This run uses the ASAP7 PDK with modified .lib files. The gates' delay, capacitance and power values were changed, so the results differ from those of the original ASAP7. The other PDK files (.lef, .gds, wire RC) are unchanged.

<file path="src/rtl/router_merge.sv">
// rtl/router_merge.sv - four-source round-robin merge of single-byte packets into one output stage
// Optional ROUTER_MERGE_STATS_EN adds the saturating pkt_count accepted-packet counter port.
module router_merge (
    input  logic        clk,
    input  logic        rst,
    input  logic [3:0]  pkt_valid,
    input  logic [7:0]  data_in0,
    input  logic [7:0]  data_in1,
    input  logic [7:0]  data_in2,
    input  logic [7:0]  data_in3,
    output logic [3:0]  ready_in,
    output logic [7:0]  data_out,
    output logic [1:0]  src_addr,
    output logic        valid_out,
    input  logic        ready_out,
    output logic [1:0]  state_out
`ifdef ROUTER_MERGE_STATS_EN
    ,
    output logic [15:0] pkt_count
`endif
);

    typedef enum logic [1:0] {
        IDLE   = 2'b00,
        SEND   = 2'b01,
        HOLD   = 2'b10,
        UNUSED = 2'b11
    } state_t;

    state_t      state_q;
    logic [7:0]  data_q;
    logic [1:0]  src_q;
    logic [1:0]  rr_q;
    logic [1:0]  rr_d;
    logic        valid_q;
    logic [7:0]  din [4];
    logic [1:0]  win_idx;
    logic [1:0]  probe;
    logic        win_found;
    logic        accept;

    assign din[0] = data_in0;
    assign din[1] = data_in1;
    assign din[2] = data_in2;
    assign din[3] = data_in3;

    // Walk the search order backwards so the entry closest to rr_q is the last one written.
    always_comb begin
        win_found = 1'b0;
        win_idx   = 2'd0;
        probe     = 2'd0;
        for (int k = 3; k >= 0; k--) begin
            probe = rr_q + 2'(k);
            if (pkt_valid[probe]) begin
                win_found = 1'b1;
                win_idx   = probe;
            end
        end
    end

    // A slot opens when the output stage is empty or is draining this very edge.
    assign accept   = rst && win_found &&
                      ((state_q == IDLE) || ((state_q == SEND) && ready_out));
    assign ready_in = accept ? (4'b0001 << win_idx) : 4'b0000;
    assign rr_d     = win_idx + 2'd1;

    always_ff @(posedge clk or negedge rst) begin
        if (!rst) begin
            state_q <= IDLE;
            valid_q <= 1'b0;
            data_q  <= 8'h00;
            src_q   <= 2'b00;
            rr_q    <= 2'b00;
        end else begin
            if (accept) begin
                data_q <= din[win_idx];
                src_q  <= win_idx;
                rr_q   <= rr_d;
            end
            case (state_q)
                IDLE: begin
                    if (accept) begin
                        state_q <= SEND;
                        valid_q <= 1'b1;
                    end
                end
                SEND: begin
                    if (!ready_out) begin
                        state_q <= HOLD;
                    end else if (!accept) begin
                        state_q <= IDLE;
                        valid_q <= 1'b0;
                    end
                end
                HOLD: begin
                    if (ready_out) begin
                        state_q <= IDLE;
                        valid_q <= 1'b0;
                    end
                end
                default: begin
                    state_q <= IDLE;
                    valid_q <= 1'b0;
                end
            endcase
        end
    end

    assign data_out  = data_q;
    assign src_addr  = src_q;
    assign valid_out = valid_q;
    assign state_out = state_q;

`ifdef ROUTER_MERGE_STATS_EN
    logic [15:0] cnt_q;
    logic [15:0] cnt_d;

    assign cnt_d = (accept && (cnt_q != 16'hFFFF)) ? cnt_q + 16'd1 : cnt_q;

    always_ff @(posedge clk or negedge rst) begin
        if (!rst) begin
            cnt_q <= 16'h0000;
        end else begin
            cnt_q <= cnt_d;
        end
    end

    assign pkt_count = cnt_q;
`endif

endmodule

</file>
<file path="config.mk">
export PLATFORM = asap7
export DESIGN_NAME = router_merge
export DESIGN_NICKNAME = d
export VERILOG_FILES = /design/src/rtl/router_merge.sv
export SDC_FILE = /design/constraint.sdc
export NUM_CORES = 1
export LEC_CHECK = 0
export ABC_AREA = 1
export BUFFER_PORTS_ARGS = -buffer_cell BUFx2_ASAP7_75t_R
export CAP_MARGIN = 5
export CORE_ASPECT_RATIO = 0.9
export CORE_MARGIN = 1
export CORE_UTILIZATION = 58
export CORNER = TC
export DETAILED_ROUTE_END_ITERATION = 7
export GPL_TIMING_DRIVEN = 0
export PLACE_DENSITY = 0.87
export SYNTH_ARGS = -nofsm -noshare
export SYNTH_HDL_FRONTEND = slang
export SYNTH_SLANG_ARGS = --single-unit
export TC_NLDM_LIB_FILES = /design/modified/asap7sc7p5t_AO_RVT_TT_nldm_211120.lib /design/modified/asap7sc7p5t_INVBUF_RVT_TT_nldm_220122.lib /design/modified/asap7sc7p5t_OA_RVT_TT_nldm_211120.lib /design/modified/asap7sc7p5t_SIMPLE_RVT_TT_nldm_211120.lib /design/modified/asap7sc7p5t_SEQ_RVT_TT_nldm_220123.lib
</file>
<file path="constraint.sdc">
# times in ps, capacitances in fF
create_clock -name clk -period 530 [get_ports clk]
set_clock_uncertainty 10 [all_clocks]
set_input_delay 132.5 -clock clk [delete_from_list [all_inputs] [get_ports clk]]
set_output_delay 132.5 -clock clk [all_outputs]
set_load 1 [all_outputs]
</file>
<file path="asap7_excerpts/config.mk">
# From asap7/config.mk (excerpt)
# A value set with ?= is a default, which the design's own settings replace.
export DONT_USE_CELLS          = *x1p*_ASAP7* *xp*_ASAP7*
export DONT_USE_CELLS          += SDF* ICG*
export MIN_ROUTING_LAYER       ?= M2
export MIN_CLK_ROUTING_LAYER   ?= M4
export MAX_ROUTING_LAYER       ?= M7
</file>
<file path="asap7_excerpts/tech.lef">
# From asap7/lef/asap7_tech_1x_201209.lef (excerpt)
LAYER M1
  TYPE ROUTING ;
  DIRECTION VERTICAL ;
  PITCH 0.036 ;
  WIDTH 0.018 ;
END M1
LAYER M2
  TYPE ROUTING ;
  DIRECTION HORIZONTAL ;
  WIDTH 0.018 ;
  PITCH 0.045 0.036 ;
END M2
LAYER M3
  TYPE ROUTING ;
  DIRECTION VERTICAL ;
  PITCH 0.036 ;
  WIDTH 0.018 ;
END M3
LAYER M4
  TYPE ROUTING ;
  DIRECTION HORIZONTAL ;
  PITCH 0.048 ;
  WIDTH 0.024 ;
END M4
LAYER M5
  TYPE ROUTING ;
  DIRECTION VERTICAL ;
  PITCH 0.048 ;
  WIDTH 0.024 ;
END M5
LAYER M6
  TYPE ROUTING ;
  DIRECTION HORIZONTAL ;
  PITCH 0.064 ;
  WIDTH 0.032 ;
END M6
LAYER M7
  TYPE ROUTING ;
  DIRECTION VERTICAL ;
  PITCH 0.064 ;
  WIDTH 0.032 ;
  TYPE ROUTING ;
  DIRECTION VERTICAL ;
END M7
# From asap7/lef/asap7sc7p5t_28_R_1x_220121a.lef (excerpt)
SITE asap7sc7p5t
  CLASS CORE ;
  SIZE 0.054 BY 0.270 ;
END asap7sc7p5t
</file>
<file path="asap7_excerpts/setRC.tcl">
# From asap7/setRC.tcl (excerpt)
# Resistance in kohm and capacitance in fF, per um of wire. Final timing uses extracted values instead.
set_layer_rc -layer M2 -resistance 4.62311E-02 -capacitance 1.84542E-01
set_layer_rc -layer M3 -resistance 3.63251E-02 -capacitance 1.53955E-01
set_layer_rc -layer M4 -resistance 2.03083E-02 -capacitance 1.89434E-01
set_layer_rc -layer M5 -resistance 1.93005E-02 -capacitance 1.71593E-01
set_layer_rc -layer M6 -resistance 1.18619E-02 -capacitance 1.76146E-01
set_layer_rc -layer M7 -resistance 1.25311E-02 -capacitance 1.47030E-01
set_wire_rc -signal -resistance 3.23151E-02 -capacitance 1.73323E-01
set_wire_rc -clock -resistance 5.13971E-02 -capacitance 1.44549E-01
</file>
<file path="asap7_excerpts/modified/cells.lib">
/* modified .lib (not the original values) */
/* Excerpt of the modified library that the flow read. It holds, for a selection of cell families,
   the type with the most instances after synthesis of the first run. Some cells of the worst setup
   path after layout of the first run are included. Delay tables are given for some arcs of that
   path, cut to the rows and columns near its slews and loads. Of an arc's conditions, only those
   that set its delay on the path are kept. Further tables are examples, with their first few index
   points only. All files have the units and conditions of the first. Other cells, attributes and
   tables are omitted. */
/* /design/modified/asap7sc7p5t_AO_RVT_TT_nldm_211120.lib (modified) */
library (asap7sc7p5t_AO_RVT_TT_nldm_211120) {
  delay_model : table_lookup;
  capacitive_load_unit (1,ff);
  leakage_power_unit : "1pW";
  time_unit : "1ps";
  voltage_unit : "1V";
  nom_voltage : 0.7;
  lu_table_template (delay_template_7x7_x1) {
    variable_1 : input_net_transition;
    variable_2 : total_output_net_capacitance;
  }
  cell (AO21x1_ASAP7_75t_R) {
    area : 0.08748;
    leakage_power () {
      value : 72.7998;
    }
    pin (Y) {
      direction : output;
      function : "(A1 * A2) + (B)";
      max_capacitance : 46.08;
      timing () {
        related_pin : "A1";
        timing_sense : positive_unate;
        timing_type : combinational;
        cell_rise (delay_template_7x7_x1) {
          index_1 ("5, 10");
          index_2 ("0.72, 1.44");
          values ( \
            "15.8188, 18.9236", \
            "16.8699, 19.9732" \
          );
        }
      }
    }
    pin (A1) {
      direction : input;
      capacitance : 0.528224;
    }
    pin (A2) {
      direction : input;
      capacitance : 0.541519;
    }
    pin (B) {
      direction : input;
      capacitance : 0.5422;
    }
  }
}
/* /design/modified/asap7sc7p5t_INVBUF_RVT_TT_nldm_220122.lib (modified) */
library (asap7sc7p5t_INVBUF_RVT_TT_nldm_211120) {
  lu_table_template (delay_template_7x7_x1) {
    variable_1 : input_net_transition;
    variable_2 : total_output_net_capacitance;
  }
  power_lut_template (power_template_7x7_x1) {
    variable_1 : input_transition_time;
    variable_2 : total_output_net_capacitance;
  }
  cell (BUFx2_ASAP7_75t_R) {
    area : 0.0729;
    pin (Y) {
      direction : output;
      function : "A";
      max_capacitance : 92.16;
      timing () {
        related_pin : "A";
        timing_sense : positive_unate;
        timing_type : combinational;
        cell_rise (delay_template_7x7_x1) {
          index_1 ("5, 10, 20, 40");
          index_2 ("1.44, 2.88");
          values ( \
            "14.5682, 17.4205", \
            "16.0975, 18.8898", \
            "18.8765, 21.6878", \
            "23.4847, 26.384" \
          );
        }
      }
    }
    pin (A) {
      direction : input;
      capacitance : 0.42208;
    }
  }
  cell (BUFx6f_ASAP7_75t_R) {
    area : 0.1458;
    leakage_power () {
      value : 208.729;
    }
    pin (Y) {
      direction : output;
      function : "A";
      max_capacitance : 184.32;
    }
    pin (A) {
      direction : input;
      capacitance : 0.950267;
    }
  }
  cell (INVx1_ASAP7_75t_R) {
    area : 0.04374;
    leakage_power () {
      value : 32.23;
    }
    pin (Y) {
      direction : output;
      function : "!A";
      max_capacitance : 46.08;
      timing () {
        related_pin : "A";
        timing_sense : negative_unate;
        timing_type : combinational;
        cell_rise (delay_template_7x7_x1) {
          index_1 ("5, 10");
          index_2 ("0.72, 1.44, 2.88");
          values ( \
            "6.14736, 8.75871, 13.8622", \
            "7.74243, 10.3382, 15.4085" \
          );
        }
      }
      internal_power () {
        related_pin : "A";
        rise_power (power_template_7x7_x1) {
          index_1 ("5, 10, 20");
          index_2 ("0.72, 1.44");
          values ( \
            "0.102124, 0.104796", \
            "0.0976391, 0.10016", \
            "0.0960666, 0.0976601" \
          );
        }
      }
    }
    pin (A) {
      direction : input;
      capacitance : 0.402953;
    }
  }
}
/* /design/modified/asap7sc7p5t_OA_RVT_TT_nldm_211120.lib (modified) */
library (asap7sc7p5t_OA_RVT_TT_nldm_211120) {
  lu_table_template (delay_template_7x7_x1) {
    variable_1 : input_net_transition;
    variable_2 : total_output_net_capacitance;
  }
  cell (OAI21x1_ASAP7_75t_R) {
    area : 0.11664;
    leakage_power () {
      value : 130.279;
    }
    pin (Y) {
      direction : output;
      function : "(!A1 * !A2) + (!B)";
      max_capacitance : 46.08;
      timing () {
        related_pin : "B";
        timing_sense : negative_unate;
        timing_type : combinational;
        when : "(!A1 * A2)";
        cell_fall (delay_template_7x7_x1) {
          index_1 ("10, 20");
          index_2 ("1.44, 2.88");
          values ( \
            "8.67422, 11.7543", \
            "10.9546, 14.1423" \
          );
        }
      }
    }
    pin (A1) {
      direction : input;
      capacitance : 0.878796;
    }
    pin (A2) {
      direction : input;
      capacitance : 0.752473;
    }
    pin (B) {
      direction : input;
      capacitance : 0.988045;
    }
  }
}
/* /design/modified/asap7sc7p5t_SIMPLE_RVT_TT_nldm_211120.lib (modified) */
library (asap7sc7p5t_SIMPLE_RVT_TT_nldm_211120) {
  lu_table_template (delay_template_7x7_x1) {
    variable_1 : input_net_transition;
    variable_2 : total_output_net_capacitance;
  }
  power_lut_template (power_template_7x7_x1) {
    variable_1 : input_transition_time;
    variable_2 : total_output_net_capacitance;
  }
  cell (AND3x1_ASAP7_75t_R) {
    area : 0.08748;
    leakage_power () {
      value : 74.5624;
    }
    pin (Y) {
      direction : output;
      function : "(A * B * C)";
      max_capacitance : 46.08;
      timing () {
        related_pin : "A";
        timing_sense : positive_unate;
        timing_type : combinational;
        cell_rise (delay_template_7x7_x1) {
          index_1 ("10, 20");
          index_2 ("0.72, 1.44, 2.88");
          values ( \
            "18.7912, 21.8932, 27.0726", \
            "21.1127, 24.1256, 29.356" \
          );
        }
      }
    }
    pin (A) {
      direction : input;
      capacitance : 0.418726;
    }
    pin (B) {
      direction : input;
      capacitance : 0.392641;
    }
    pin (C) {
      direction : input;
      capacitance : 0.392126;
    }
  }
  cell (NAND2x1_ASAP7_75t_R) {
    area : 0.08748;
    leakage_power () {
      value : 78.4625;
    }
    pin (Y) {
      direction : output;
      function : "(!A) + (!B)";
      max_capacitance : 46.08;
      timing () {
        related_pin : "B";
        timing_sense : negative_unate;
        timing_type : combinational;
        cell_fall (delay_template_7x7_x1) {
          index_1 ("5, 10, 20, 40, 80");
          index_2 ("0.72, 1.44, 2.88, 5.76, 11.52");
          values ( \
            "3.78293, 5.02267, 7.4363, 12.218, 21.7567", \
            "4.72336, 5.95921, 8.36041, 13.1657, 22.6789", \
            "5.92516, 7.6031, 10.2925, 15.0716, 24.5795", \
            "7.48415, 9.80154, 13.4369, 18.9977, 28.6143", \
            "9.26904, 12.405, 17.4118, 24.9696, 36.4287" \
          );
        }
      }
      internal_power () {
        related_pin : "B";
        rise_power (power_template_7x7_x1) {
          index_1 ("5, 10, 20");
          index_2 ("0.72, 1.44");
          values ( \
            "0.157055, 0.163302", \
            "0.150876, 0.155771", \
            "0.144764, 0.148488" \
          );
        }
      }
    }
    pin (A) {
      direction : input;
      capacitance : 0.802048;
    }
    pin (B) {
      direction : input;
      capacitance : 0.802168;
    }
  }
  cell (NAND2x2_ASAP7_75t_R) {
    area : 0.1458;
    pin (Y) {
      direction : output;
      function : "(!A) + (!B)";
      max_capacitance : 92.16;
      timing () {
        related_pin : "B";
        timing_sense : negative_unate;
        timing_type : combinational;
        cell_rise (delay_template_7x7_x1) {
          index_1 ("5, 10, 20");
          index_2 ("2.88, 5.76, 11.52");
          values ( \
            "6.74975, 10.1972, 16.9018", \
            "7.74051, 11.149, 17.8754", \
            "9.81319, 13.2248, 19.9219" \
          );
        }
        cell_fall (delay_template_7x7_x1) {
          index_1 ("10, 20, 40");
          index_2 ("5.76, 11.52");
          values ( \
            "8.51562, 13.317", \
            "10.3711, 15.1267", \
            "13.536, 19.0981" \
          );
        }
      }
    }
    pin (A) {
      direction : input;
      capacitance : 1.55686;
    }
    pin (B) {
      direction : input;
      capacitance : 1.65201;
    }
  }
  cell (NOR2x1_ASAP7_75t_R) {
    area : 0.08748;
    leakage_power () {
      value : 41.0314;
    }
    pin (Y) {
      direction : output;
      function : "(!A * !B)";
      max_capacitance : 46.08;
      timing () {
        related_pin : "A";
        timing_sense : negative_unate;
        timing_type : combinational;
        cell_rise (delay_template_7x7_x1) {
          index_1 ("5, 10, 20");
          index_2 ("0.72, 1.44");
          values ( \
            "6.83716, 8.90402", \
            "7.94484, 10.028", \
            "9.70351, 12.0216" \
          );
        }
      }
    }
    pin (A) {
      direction : input;
      capacitance : 0.791074;
    }
    pin (B) {
      direction : input;
      capacitance : 0.803572;
    }
  }
  cell (OR2x2_ASAP7_75t_R) {
    area : 0.08748;
    leakage_power () {
      value : 136.669;
    }
    pin (Y) {
      direction : output;
      function : "(A) + (B)";
      max_capacitance : 92.16;
      timing () {
        related_pin : "A";
        timing_sense : positive_unate;
        timing_type : combinational;
        cell_rise (delay_template_7x7_x1) {
          index_1 ("5, 10");
          index_2 ("1.44, 2.88, 5.76");
          values ( \
            "20.3722, 24.0869, 30.7321", \
            "22.3147, 26.047, 32.6952" \
          );
        }
      }
    }
    pin (A) {
      direction : input;
      capacitance : 0.420575;
    }
    pin (B) {
      direction : input;
      capacitance : 0.432234;
    }
  }
  cell (TIEHIx1_ASAP7_75t_R) {
    area : 0.04374;
    leakage_power () {
      value : 0.569941;
    }
    pin (H) {
      direction : output;
      function : "1";
    }
  }
  cell (XNOR2x1_ASAP7_75t_R) {
    area : 0.17496;
    leakage_power () {
      value : 176.584;
    }
    pin (Y) {
      direction : output;
      function : "(A * B) + (!A * !B)";
      max_capacitance : 46.08;
      timing () {
        related_pin : "A";
        timing_sense : positive_unate;
        timing_type : combinational;
        when : "B";
        cell_rise (delay_template_7x7_x1) {
          index_1 ("5, 10");
          index_2 ("0.72, 1.44");
          values ( \
            "16.7731, 18.6639", \
            "18.0222, 19.8299" \
          );
        }
      }
    }
    pin (A) {
      direction : input;
      capacitance : 1.15487;
    }
    pin (B) {
      direction : input;
      capacitance : 1.15243;
    }
  }
}
/* /design/modified/asap7sc7p5t_SEQ_RVT_TT_nldm_220123.lib (modified) */
library (asap7sc7p5t_SEQ_RVT_TT_nldm_220123) {
  lu_table_template (delay_template_7x7) {
    variable_1 : input_net_transition;
    variable_2 : total_output_net_capacitance;
  }
  power_lut_template (passive_power_template_7x1) {
    variable_1 : input_transition_time;
  }
  cell (DFFASRHQNx1_ASAP7_75t_R) {
    area : 0.37908;
    leakage_power () {
      value : 201.988;
    }
    pin (QN) {
      direction : output;
      function : "IQN";
      max_capacitance : 46.08;
      timing () {
        related_pin : "CLK";
        timing_sense : non_unate;
        timing_type : rising_edge;
        cell_rise (delay_template_7x7) {
          index_1 ("5, 10, 20");
          index_2 ("0.72, 1.44");
          values ( \
            "56.4146, 62.1199", \
            "58.3118, 64.0152", \
            "62.0027, 67.7251" \
          );
        }
      }
    }
    pin (CLK) {
      direction : input;
      capacitance : 0.305513;
      internal_power () {
        when : "(!D * !RESETN * !SETN * !QN)";
        rise_power (passive_power_template_7x1) {
          index_1 ("5, 10, 20");
          values ( \
            "0.307066, 0.303724, 0.298112" \
          );
        }
      }
    }
    pin (D) {
      direction : input;
      capacitance : 0.370708;
    }
    pin (RESETN) {
      direction : input;
      capacitance : 0.488261;
    }
    pin (SETN) {
      direction : input;
      capacitance : 0.712437;
    }
    ff (IQN,IQNN) {
      clear : "!SETN";
      clocked_on : "CLK";
      next_state : "!D";
      preset : "!RESETN";
    }
  }
}
</file>
The following results are with the modified .lib, not the original.
* Word level (Yosys, flattened, before mapping)
Index checks and enable logic that the tools add are counted.
W data, S select, Z words.
** Operators by class
- Mux-type cells :: 30
- Eq/ne operators :: 7
- Shift-type cells :: 1
- $add $sub $neg :: 4
- Order comparisons :: 5
- Reductions and logical operators :: 7
- Bitwise gates (word level) :: 1
** Operators by type and width (number)
- $bmux W8 S2 :: 1
- $mux W2 :: 8
- $mux W8 :: 2
- $lt A2 B3 Y1 const B :: 4
- $mux W1 :: 12
- $bmux W1 S2 :: 4
- $ne A2 B2 Y1 const B :: 4
- $pmux W2 S3 :: 1
- $add A2 B1 Y2 const B :: 2
- $add A2 B2 Y2 const B :: 2
- $mux W4 :: 1
- $reduce_and A4 Y1 :: 1
- $shl A1 B2 Y4 const A :: 1
- $ge A3 B3 Y1 const B :: 1
- $logic_and A1 B1 Y1 :: 3
- $ne A3 B3 Y1 const B :: 1
- $not A2 Y3 :: 1
- $pmux W1 S3 :: 1
- $reduce_and A3 Y1 :: 1
- $eq A2 B1 Y1 const B :: 1
- $eq A2 B2 Y1 const B :: 1
- $logic_not A2 Y1 :: 1
- $logic_or A1 B1 Y1 :: 1
** Word-level totals
- Register bits after elaboration :: 15
- Logic and storage cells :: 60
- Output and inout bits :: 17

* Logic depth before layout (Yosys ltp)
Gate-level depths: netlist of the first run.
- Depth after elaboration :: 12
- Depth in mapped cells :: 13
- Mapped depth without buffers :: 13

* Least setup slack after synthesis of the first run
Ideal clock, no wire load.
- Path kind :: input to output
- Start point :: input pkt_valid[0]
- End point :: output ready_in[3]
- Required time :: 387.5 ps
- Cell stages on the path :: 11
- Path slack :: 125.2 ps
- Arrival time :: 262.3 ps
- Cell sequence :: INVx1 > NAND2x1 > NAND3x1 > NAND2x1 > INVx2 > OAI21x1 > NAND2x2 > NAND2x2 > INVx2 > AND3x1 > BUFx2
** Between the ends
- Word-level cells in the longest chain between the ends :: 9
** Ends and longest elaborated chain
- start, declared :: line 6 : input logic [3:0] pkt_valid,
- $bmux W1 S2 :: line 54 : if (pkt_valid[probe]) begin
- $mux W1 (implied by the code) :: line 54
- $mux W1 (4 in series) :: line 54
- $logic_and A1 B1 Y1 (2 in series) :: line 62 : assign accept = rst && win_found &&
- $mux W4 (*) :: line 64 : assign ready_in = accept ? (4'b0001 << win_idx) : 4'b0000;
- end, declared :: line 11 : output logic [3:0] ready_in,
Mark *: on every way between the ends. The rest lies on a longest branch, timed or not. The select of a mux whose other input is x is not followed.

* Worst setup path in the final report of the first run
Same ends and word-level chain as after synthesis.

* Use of the excerpt's cells after synthesis of the first run
** Instances and area
- NAND2x1 :: number 65, total area 5.686 um^2
- INVx1 :: number 61, total area 2.668 um^2
- DFFASRHQNx1 :: number 15, total area 5.686 um^2
- OAI21x1 :: number 7, total area 0.816 um^2
- NOR2x1 :: number 5, total area 0.437 um^2
- AO21x1 :: number 4, total area 0.350 um^2
- BUFx6f :: number 3, total area 0.437 um^2
- NAND2x2 :: number 2, total area 0.292 um^2
- AND3x1 :: number 2, total area 0.175 um^2
- BUFx2 :: number 2, total area 0.146 um^2
- XNOR2x1 :: number 1, total area 0.175 um^2
- OR2x2 :: number 1, total area 0.087 um^2
- TIEHIx1 :: number 1, total area 0.044 um^2
- other types (8) :: number 59, total area 8.806 um^2
- all cells :: number 228, total area 25.807 um^2

* Worst setup path after layout of the first run, arc by arc
Extracted parasitics: loads include the wires, and delays are computed at the effective capacitance, not at the whole load.
** Start of the path
- Path kind :: input to output
- Arrival at the input port :: 132.5 ps
** Arcs
- BUFx2 :: timing arc A to Y, edge in and out fall to fall, input wire delay 0.0 ps, input transition 0.1 ps, output load 0.61 fF, arc delay 12.8 ps
- INVx1 :: timing arc A to Y, edge in and out fall to rise, input wire delay 0.1 ps, input transition 5.8 ps, output load 1.81 fF, arc delay 10.3 ps
- NAND2x1 :: timing arc B to Y, edge in and out rise to fall, input wire delay 0.2 ps, input transition 16.7 ps, output load 3.06 fF, arc delay 9.9 ps
- NAND3x1 :: timing arc B to Y, edge in and out fall to rise, input wire delay 0.2 ps, input transition 13.9 ps, output load 2.05 fF, arc delay 12.0 ps
- NAND2x1 :: timing arc B to Y, edge in and out rise to fall, input wire delay 0.3 ps, input transition 23.5 ps, output load 1.01 fF, arc delay 6.9 ps
- INVx2 :: timing arc A to Y, edge in and out fall to rise, input wire delay 0.1 ps, input transition 7.8 ps, output load 4.41 fF, arc delay 11.8 ps
- OAI21x1 :: timing arc B to Y, edge in and out rise to fall, input wire delay 0.3 ps, input transition 19.6 ps, output load 2.71 fF, arc delay 13.6 ps
- NAND2x2 :: timing arc B to Y, edge in and out fall to rise, input wire delay 0.2 ps, input transition 17.3 ps, output load 9.69 fF, arc delay 16.8 ps
- NAND2x2 :: timing arc B to Y, edge in and out rise to fall, input wire delay 0.7 ps, input transition 30.0 ps, output load 9.10 fF, arc delay 14.7 ps
- INVx2 :: timing arc A to Y, edge in and out fall to rise, input wire delay 0.4 ps, input transition 21.3 ps, output load 2.17 fF, arc delay 11.7 ps
- AND3x1 :: timing arc A to Y, edge in and out rise to rise, input wire delay 0.2 ps, input transition 13.5 ps, output load 0.71 fF, arc delay 19.5 ps
- BUFx2 :: timing arc A to Y, edge in and out rise to rise, input wire delay 0.1 ps, input transition 10.7 ps, output load 0.50 fF, arc delay 14.5 ps
- BUFx2 :: timing arc A to Y, edge in and out rise to rise, input wire delay 0.0 ps, input transition 5.7 ps, output load 1.19 fF, arc delay 14.3 ps
** At the end point
- Arrival time :: 304.0 ps
- Required time :: 387.5 ps
- Path slack :: 83.5 ps

The following results are with the modified .lib, not the original.
==> results.toml, run 1 <==
[logic_synthesis]
post-synth-top-area-cell = "NAND3x1"
post-synth-top-area-fraction_pct = 29.2
synth_simple_gate_area_share_pct = 56.2
synth-compound-area-share_pct = 5.71
ys_async_sr_fraction_pct = 100
mappedNetlistArea_sq_um = 25.8
synth_commonest_cells = "65 x NAND2x1, 61 x INVx1, 47 x NAND3x1"
synth_comb_area_leader = "simple AND/OR/NAND/NOR gates"
syn_area_per_cell_sq_um = 0.113
ys_warn_count = 1
postSynthCellCount = 228
fraction_of_the_mapped_netlist_area_in_adder_cells_pct = 0
number_of_library_cell_types_mapped_by_synthesis = 21
synth_xor_area_share_pct = 1.36
synth.top_cells.by_area = "NAND3x1 29%, NAND2x1 22%, DFFASRHQNx1 22%, INVx1 10%, OAI21x1 3.2%"
yosysSeqAreaShare_pct = 22.0
ff_latch_count_synth = 15
synth-main-ff-cell = "DFFASRHQNx1"
synth.most_common_cell = "NAND2x1"

[finish]
area.sequential_sq_um = 5.69
layout.nets = 341
diodes = 0
final_cell_count_no_fill = 347
area.growth.synth_to_final_pct = 24.1
num-fill-cells = 225
area_of_combinational_cells_with_multiple_inputs_sq_um = 16.3
drive_gt1_share_pct = 25.6

[setup_path]
worst-path-buf-inv = 6
timing.critical_path.required_ps = 388
endpoint_kind = "primary output"
path_common_cell = "BUFx2"
startpoint = "pkt_valid[0]"
crit_chain = "BUFx2 > INVx1 > NAND2x1 > NAND3x1 > NAND2x1 > INVx2 > OAI21x1 > NAND2x2 > NAND2x2 > INVx2 > AND3x1 > BUFx2 > BUFx2"
timing.rr.end = "data_out[6]$_DFFE_PN0P_"
data_arrival_at_the_endpoint_of_the_critical_path_ps = 304
worstPathMaxFanout = 10
cpPeakStageDelay_ps = 20
worst_setup_path_start_kind = "primary input"
cp_top_family = "simple AND/OR/NAND/NOR gates"
worst_r2r_path_depth = 12
crit_cells = 13
critical-path-slowest-cell = "AND3x1"
critical_path.reg2reg.startpoint = "rr_q[1]$_DFFE_PN0P_"
critical_path_class = "primary input to primary output"
critPathCapture = "ready_in[3]"
worst-r2r-setup-slack_ps = 267

[pwr]
leakage_power_total_nw = 13.8
vdd_ir_drop_max_v = 0.00471
design_power_total_w = 0.000398
cellPowerDensity_nw_per_um2 = 12400

[sta]
ratio_of_final_minimum_period_to_clock_period_pct = 84.2
timing.max_slew.rel_slack_pct = 78.4
grt_setup_unrepaired = "no"
period_needed_ps = 446
timing.final.hold_violations = 0
setup_viol_count_final = 0
worst_pin_slew_ps = 69.2
timing.fmax_mhz = 2240
setup_total_negative_slack_ps = 0
final-max-slew-violation-count = 0
worst_hold_slack_ps = 50.3

[global_route]
via_count_of_the_first_global_routing_pass = 1899
gr-total-overflow = 0
grt_start_max_net_pins = 17
grt_pass1_wl_um = 731
grt_usage_pct = 7.53

[routing]
drt_first_iter_violations = 13
drc = 0
postRouteAntennaNets = 0
detailroute.via_count = 1826
m3WireLength_um = 208
m4_wire_length_um = 38
postRouteWirelength_um = 438
drt-pass1-iter-count = 3
wl_per_cell_um = 1.26
m2Wirelength_um = 146
vias_per_cell = 5.26

[floorplanning]
die_area_sq_um = 75.2
die_width_um = 9.03
die_h_um = 8.33
rows = 23
design.portCount = 56
initial_core_utilization_pct = 59.7
core-area_sq_um = 43.3

[placed_design]
dp_hpwl_um = 394
place.gp.congestion = 0.492
port-buffer-count = 55
place_inst = 343

[flow_run]
drv_cap = 0

[cts]
cts_setup_buffers = 0
clk_root_buffer_cell = "BUFx2"
cts_inserted_buffers = 3
post_cts_resized = 0
hold_buffers = 0
tritoncts = "built"
depth_of_the_cts_h_tree = 1
tritoncts_num_sinks = 15
worst_setup_hold_path_clk_slew_ps = 16
clockBufferDepth = 2
worstSkewPairLatency_ps = 32

[min_path]
hold_path.class = "flop to flop"
worstHoldStart = "data_out[0]$_DFFE_PN0P_"

[run_status]
status = "finished clean"
==> worst min-delay path by stage <==
stage / endpoint / slack (ps) / depth (start not counted)
detailed placement: data_out[0]$_DFFE_PN0P_ / 51 / 3
global placement: data_out[4]$_DFFE_PN0P_ / 51 / 3
floorplan: data_out[0]$_DFFE_PN0P_ / 52 / 3
CTS: data_out[4]$_DFFE_PN0P_ / 51 / 3
finish: data_out[0]$_DFFE_PN0P_ / 50 / 3
global route: data_out[1]$_DFFE_PN0P_ / 53 / 3
==> routing by layer <==
layer	GRT usage, %	share of wire (%)	vias up
M1	-	-	799
M2	15.0	33	904
M3	15.2	47	85
M4	1.91	8.7	38
M5	4.75	10	0
M6	0	0	0
M7	0	0	-
==> registers in the layout (all words and copies together), names as in the netlist <==
name and count:
state_out 2, src_addr 2, data_out 8, valid_out 1
rr_q 2
==> placed cells by master (no fill, tap or decap), drive strengths merged <==
cell type,n
XOR2,1
OR2,1
DFFASRHQN,15
AND3,2
TIEHI,15
INV,67
NAND3,48
OA21,1
BUF,65
AO21,6
XNOR2,1
OAI21,7
NOR2,5
NAND2,67
==> kinds of logic after synthesis <==
| family | count (synthesis) |
|---|---|
| buffers and inverters | 73 |
| AND/OR/NAND/NOR | 123 |
| AO/OA/AOI/OAI | 14 |
| flip-flops | 15 |
| other | 1 |
| XOR/XNOR | 2 |
==> power breakdown <==
part           leakage, nW  internal (W)  switching [W]
registers             1.79     0.0000627     0.00000614
logic                 11.9      0.000118       0.000198
clock network        0.120    0.00000665     0.00000741
==> stage by stage <==
| stage | setup WS, ps | utilization (%) | instance area, sq um |
|---|---|---|---|
| 2_1_floorplan | 125 | - | 26.4 |
| 3_3_place_gp | 87.8 | 73.4 | 31.8 |
| 3_5_place_dp | 84.3 | 73.4 | 31.8 |
| 4_1_cts | 83.9 | 74.0 | 32.0 |
| 5_1_grt | 76.3 | 74.0 | 32.0 |
| 6_report | 83.5 | 74.0 | 32.0 |
==> area by class of cell <==
type	count	share of cell area, %
plain buffers	7	2.46
clock buffers	3	0.683
clock inverters	1	0.137
inverters	66	9.24
multi-input cells	139	51.0
flip-flops and latches	15	17.8
well taps	46	4.19
tie cells	15	2.05
repair buffers	55	12.5
==> worst reg2reg max path: cells and delay by family, from the launching register on <==
kind | cells | stage delay (ps)
AND/OR/NAND/NOR | 8 | 66
AO/OA/AOI/OAI | 1 | 14
buffers and inverters | 3 | 64
flip-flops | 1 | 91
Power figures use the tool's default switching activity.
==> run 2, diff against run 1 <==
--- a/config.mk
+++ b/config.mk
@@ -10,11 +10,11 @@
 export CAP_MARGIN = 5
 export CORE_ASPECT_RATIO = 0.9
 export CORE_MARGIN = 1
-export CORE_UTILIZATION = 58
+export CORE_UTILIZATION = 54
 export CORNER = TC
 export DETAILED_ROUTE_END_ITERATION = 7
 export GPL_TIMING_DRIVEN = 0
-export PLACE_DENSITY = 0.87
+export PLACE_DENSITY = 0.81
 export SYNTH_ARGS = -nofsm -noshare
 export SYNTH_HDL_FRONTEND = slang
 export SYNTH_SLANG_ARGS = --single-unit
==> constraint.sdc (replaced) <==
# times in ps, capacitances in fF
create_clock -name clk -period 450 [get_ports clk]
set_clock_uncertainty 10 [all_clocks]
set_input_delay 112.5 -clock clk [delete_from_list [all_inputs] [get_ports clk]]
set_output_delay 112.5 -clock clk [all_outputs]
set_load 1 [all_outputs]
The following results are with the modified .lib, not the original.
==> run 2 against run 1 <==
Hold slack got worse by 0.11 ps. Sequential power rose by 17%. Cell area rose by 0.32%. Via count fell by 0.55%. Wire length fell by 4.1%.
==> results.toml, run 2 (same netlist as run 1, synthesis figures left out) <==
[run_status]
status = "finished clean"

[floorplanning]
die_width_um = 9.29
initial_core_utilization_pct = 57.4
rows = 23
design.portCount = 56
die_h_um = 8.56
core-area_sq_um = 44.9
die_area_sq_um = 79.5

[sta]
worst_pin_slew_ps = 69.4
setup_viol_count_final = 0
timing.final.hold_violations = 0
ratio_of_final_minimum_period_to_clock_period_pct = 92.5
period_needed_ps = 416
timing.fmax_mhz = 2400
timing.max_slew.rel_slack_pct = 78.3
final-max-slew-violation-count = 0
grt_setup_unrepaired = "no"
setup_total_negative_slack_ps = 0

[finish]
mostFrequentLayoutCell = "NAND2x1"
area.growth.synth_to_final_pct = 24.5
layout.nets = 341
drive_gt1_share_pct = 25.9
mostFrequentLayoutCells = "65 x NAND2x1, 61 x INVx1, 60 x BUFx2, 47 x NAND3x1"
diodes = 0
max_ffs_per_register = 8

[min_path]
timing.hold.worst_path_depth = 3
hold_path.class = "flop to flop"
worstHoldStart = "data_out[6]$_DFFE_PN0P_"
worst_hold_path.endpoint = "data_out[6]$_DFFE_PN0P_"

[routing]
detailroute.via_count = 1816
postRouteAntennaNets = 0
wl_per_cell_um = 1.21
drt-pass1-iter-count = 2
postRouteWirelength_um = 420
vias_per_cell = 5.23
drc = 0
drt_first_iter_violations = 30

[global_route]
grt_usage_pct = 6.89
grt_start_max_net_pins = 17
via_count_of_the_first_global_routing_pass = 1762
gr-total-overflow = 0
grt_pass1_wl_um = 731

[placed_design]
place.gp.congestion = 0.505
port-buffer-count = 55
dp_hpwl_um = 376

[cts]
tritoncts_num_sinks = 15
cts_setup_buffers = 0
worst_setup_hold_path_clk_slew_ps = 18
clk_root_buffer_cell = "BUFx2"
post_cts_resized = 0
tritoncts = "built"
hold_buffers = 0
worstSkewPairLatency_ps = 33
cts_inserted_buffers = 3
depth_of_the_cts_h_tree = 1
clockBufferDepth = 2

[pwr]
comb_power_share_pct = 78.1
sequentialPowerShare_pct = 17.1
power.net_switching_w = 0.000247
power.switching_fraction_pct = 52.2
clockPowerShare_pct = 4.9
p_int_w = 0.000226
leakage_power_total_nw = 13.9
cellPowerDensity_nw_per_um2 = 14700
vdd_ir_drop_max_v = 0.00537
design_power_total_w = 0.000473

[setup_path]
worst_setup_path_start_kind = "flop"
timing.rr.end = "data_out[6]$_DFFE_PN0P_"
worst_r2r_path_depth = 12
startpoint = "rr_q[1]$_DFFE_PN0P_"
critical_path_class = "flop to primary output"
critical_path.reg2reg.startpoint = "rr_q[1]$_DFFE_PN0P_"
timing.critical_path.required_ps = 328
data_arrival_at_the_endpoint_of_the_critical_path_ps = 294
worstPathMaxFanout = 10
worst-r2r-setup-slack_ps = 185
endpoint_kind = "primary output"

[flow_run]
drv_cap = 0
## run 2: cell types whose count changed in the layout (fill, tap and decap cells not counted), sizes merged
cell  previous run  this run
BUF             65        66
INV             67        66
## run 2: how the worst max path moves through the flow
| stage | end | slack [ps] | depth (start not counted) |
|---|---|---|---|
| global route | ready_in[3] | 19 | 11 |
| floorplan | ready_in[3] | 85 | 11 |
| CTS | ready_in[3] | 34 | 11 |
| global placement | ready_in[3] | 47 | 13 |
| detailed placement | ready_in[3] | 45 | 13 |
| finish | ready_in[3] | 34 | 11 |
## run 2: cell type report
class | count | area (sq um)
fillers | 287 | 12.8
repair buffers | 55 | 4.01
clock buffers | 4 | 0.365
inverters | 66 | 2.96
well taps | 46 | 1.34
multi-input cells | 139 | 16.3
flip-flops and latches | 15 | 5.69
plain buffers | 7 | 0.787
tie cells | 15 | 0.656
## run 2: stage by stage
| step | utilization [%] | hold WS, ps | std cells | instance area (sq um) | worst slack [ps] |
|---|---|---|---|---|---|
| floorplan | - | 52.5 | 242 | 26.4 | 85.2 |
| global route | 71.5 | 52.2 | 347 | 32.1 | 19.0 |
| finish | 71.5 | 50.2 | 347 | 32.1 | 33.8 |
| global placement | 70.7 | 50.8 | 343 | 31.8 | 46.9 |
| CTS | 71.5 | 50.5 | 347 | 32.1 | 33.7 |
| detailed placement | 70.7 | 50.5 | 343 | 31.8 | 45.4 |
## run 2: metal layers
layer / vias up / wire [um] / GRT usage, %
M7: - / 0 / 0
M6: 0 / 0 / 0
M5: 0 / 35 / 4.32
M4: 40 / 36 / 1.58
M3: 98 / 186 / 12.1
M2: 879 / 162 / 15.9
M1: 799 / - / -
## run 2: power groups by stage
stage | combinational [W] | clock [W] | sequential (W)
2_1_floorplan | 0.000317 | 0 | 0.0000808
4_1_cts | 0.000373 | 0.0000234 | 0.0000807
3_3_place_gp | 0.000368 | 0 | 0.0000816
6_report | 0.000369 | 0.0000230 | 0.0000807
5_1_grt | 0.000392 | 0.0000243 | 0.0000816
3_5_place_dp | 0.000373 | 0 | 0.0000816
## run 2: worst max-delay path: stages (launching register included)
cell and delay [ps]:
DFFASRHQNx1 90, INVx1 28, NAND3x1 17, NAND2x1 6, INVx2 12, OAI21x1 13
NAND2x2 16, NAND2x2 15, INVx2 12, AND3x1 19, BUFx2 14, BUFx2 14
==> run 3, diff against run 2 <==
--- a/config.mk
+++ b/config.mk
@@ -8,13 +8,15 @@
 export ABC_AREA = 1
 export BUFFER_PORTS_ARGS = -buffer_cell BUFx2_ASAP7_75t_R
 export CAP_MARGIN = 5
+export CELL_PAD_IN_SITES_DETAIL_PLACEMENT = 1
+export CELL_PAD_IN_SITES_GLOBAL_PLACEMENT = 1
 export CORE_ASPECT_RATIO = 0.9
 export CORE_MARGIN = 1
-export CORE_UTILIZATION = 54
+export CORE_UTILIZATION = 40
 export CORNER = TC
 export DETAILED_ROUTE_END_ITERATION = 7
 export GPL_TIMING_DRIVEN = 0
-export PLACE_DENSITY = 0.81
+export PLACE_DENSITY = 0.8
 export SYNTH_ARGS = -nofsm -noshare
 export SYNTH_HDL_FRONTEND = slang
 export SYNTH_SLANG_ARGS = --single-unit
The following results are with the modified .lib, not the original.
==> run 3 against run 2 <==
Register-to-register slack improved by 2 ps. Critical path type unchanged. Die area increased by 27%. Cell count grew 2.3%. Critical endpoint unchanged.
==> results.toml, run 3 (same netlist as run 1, synthesis figures left out) <==
[floorplanning]
die_h_um = 9.62
rows = 27
die_area_sq_um = 101
initial_core_utilization_pct = 42.0
design.portCount = 56
core-area_sq_um = 61.4
die_width_um = 10.5

[routing]
postRouteWirelength_um = 458
drc = 0
drt-pass1-iter-count = 3
drt_first_iter_violations = 25
vias_per_cell = 5.15
postRouteAntennaNets = 0
detailroute.via_count = 1829
wl_per_cell_um = 1.29

[sta]
setup_total_negative_slack_ps = 0
worst_pin_slew_ps = 68.8
period_needed_ps = 417
final-max-slew-violation-count = 0
timing.max_slew.rel_slack_pct = 78.5
setup_viol_count_final = 0
grt_setup_unrepaired = "no"
timing.fmax_mhz = 2400
ratio_of_final_minimum_period_to_clock_period_pct = 92.6
timing.final.hold_violations = 0

[finish]
mostFrequentLayoutCell = "NAND2x1"
num-fill-cells = 497
final_cell_count_no_fill = 355
fin_area_sq_um = 32.4
mostFrequentLayoutCells = "65 x NAND2x1, 61 x INVx1, 60 x BUFx2, 47 x NAND3x1"
layout.nets = 341
area.sequential_sq_um = 5.69
drive_gt1_share_pct = 25.9
diodes = 0
area.growth.synth_to_final_pct = 25.4
area_of_combinational_cells_with_multiple_inputs_sq_um = 16.3
max_ffs_per_register = 8

[cts]
depth_of_the_cts_h_tree = 1
hold_buffers = 0
tritoncts = "built"
worst_setup_hold_path_clk_slew_ps = 19
cts_setup_buffers = 0
cts_inserted_buffers = 3
clk_root_buffer_cell = "BUFx2"
clockBufferDepth = 2
worstSkewPairLatency_ps = 34
post_cts_resized = 0
tritoncts_num_sinks = 15

[global_route]
grt_pass1_wl_um = 746
via_count_of_the_first_global_routing_pass = 1863
grt_start_max_net_pins = 17
grt_usage_pct = 5.73
gr-total-overflow = 0

[pwr]
sequentialPowerShare_pct = 17.0
cellPowerDensity_nw_per_um2 = 14700
leakage_power_total_nw = 13.9
power.switching_fraction_pct = 52.4
vdd_ir_drop_max_v = 0.00382
clockPowerShare_pct = 5.0
p_int_w = 0.000226
comb_power_share_pct = 78.1
power.net_switching_w = 0.000249

[run_status]
status = "finished clean"

[setup_path]
worst-r2r-setup-slack_ps = 186
data_arrival_at_the_endpoint_of_the_critical_path_ps = 294
crit_chain = "INVx1 > NAND3x1 > NAND2x1 > INVx2 > OAI21x1 > NAND2x2 > NAND2x2 > INVx2 > AND3x1 > BUFx2 > BUFx2"
worst_r2r_path_depth = 12
critical_path.reg2reg.startpoint = "rr_q[1]$_DFFE_PN0P_"
endpoint_kind = "primary output"
critPathCapture = "ready_in[3]"
timing.critical_path.required_ps = 328
startpoint = "rr_q[1]$_DFFE_PN0P_"
cpPeakStageDelay_ps = 90
critical-path-slowest-cell = "DFFASRHQNx1"
worstPathMaxFanout = 10
worst_setup_path_start_kind = "flop"
critical_path_class = "flop to primary output"
timing.rr.end = "data_out[5]$_DFFE_PN0P_"

[placed_design]
dpl_cell_area_sq_um = 32.0
place.gp.congestion = 0.530
place_inst = 351
dp_hpwl_um = 411
port-buffer-count = 55

[min_path]
hold_path.class = "flop to flop"

[flow_run]
drv_cap = 0
run 3: cell counts in the layout (fill, tap and decap cells not counted):
Identical to the previous run, type by type.
run 3: layout make-up:
class | count | share of cell area [%]
inverter | 66 | 9.14
clock buffer | 4 | 1.13
timing repair buffer | 55 | 12.4
buffer | 7 | 2.43
sequential | 15 | 17.6
tie | 15 | 2.03
multi-input combinational | 139 | 50.5
tap | 54 | 4.86
run 3: per-stage QoR:
| step | power [W] | setup slack, ps | hold slack (ps) | utilization [%] |
|---|---|---|---|---|
| floorplan | 0.000398 | 85.2 | 52.5 | - |
| global placement | 0.000453 | 45.9 | 50.8 | 52.1 |
| detailed placement | 0.000458 | 44.8 | 51.0 | 52.1 |
| CTS | 0.000482 | 31.1 | 50.6 | 52.7 |
| global route | 0.000502 | 17.6 | 51.7 | 52.7 |
| finish | 0.000475 | 33.3 | 50.1 | 52.7 |
run 3: power by group through the flow:
stage	Sequential [W]	Combinational, W	Clock [W]
floorplan	0.0000808	0.000317	0
global placement	0.0000817	0.000372	0
detailed placement	0.0000817	0.000376	0
CTS	0.0000807	0.000377	0.0000240
global route	0.0000813	0.000395	0.0000254
finish	0.0000806	0.000371	0.0000236
run 3: per-layer routing:
metal  global-route usage, %  part of all wire, %  wire, um
M6                         0                    0         0
M7                         0                    0         0
M4                      1.29                  5.9        27
M2                      12.7                   41       186
M3                      11.2                   45       207
M5                      2.82                  8.1        37
run 3: worst min-delay path by stage:
stage	from	to	cells past startpoint
after global placement	data_out[4]$_DFFE_PN0P_	data_out[4]$_DFFE_PN0P_	3
final	data_out[3]$_DFFE_PN0P_	data_out[3]$_DFFE_PN0P_	3
after global routing	data_out[4]$_DFFE_PN0P_	data_out[4]$_DFFE_PN0P_	3
after CTS	data_out[3]$_DFFE_PN0P_	data_out[3]$_DFFE_PN0P_	3
after floorplan	data_out[0]$_DFFE_PN0P_	data_out[0]$_DFFE_PN0P_	3
after detailed placement	data_out[1]$_DFFE_PN0P_	data_out[1]$_DFFE_PN0P_	3
run 3: critical path, delay by kind of cell, from the launching register on:
family                 cells  cell delay, ps
buffers and inverters      5              80
AND/OR/NAND/NOR            5              74
flip-flops                 1              90
AO/OA/AOI/OAI              1              13
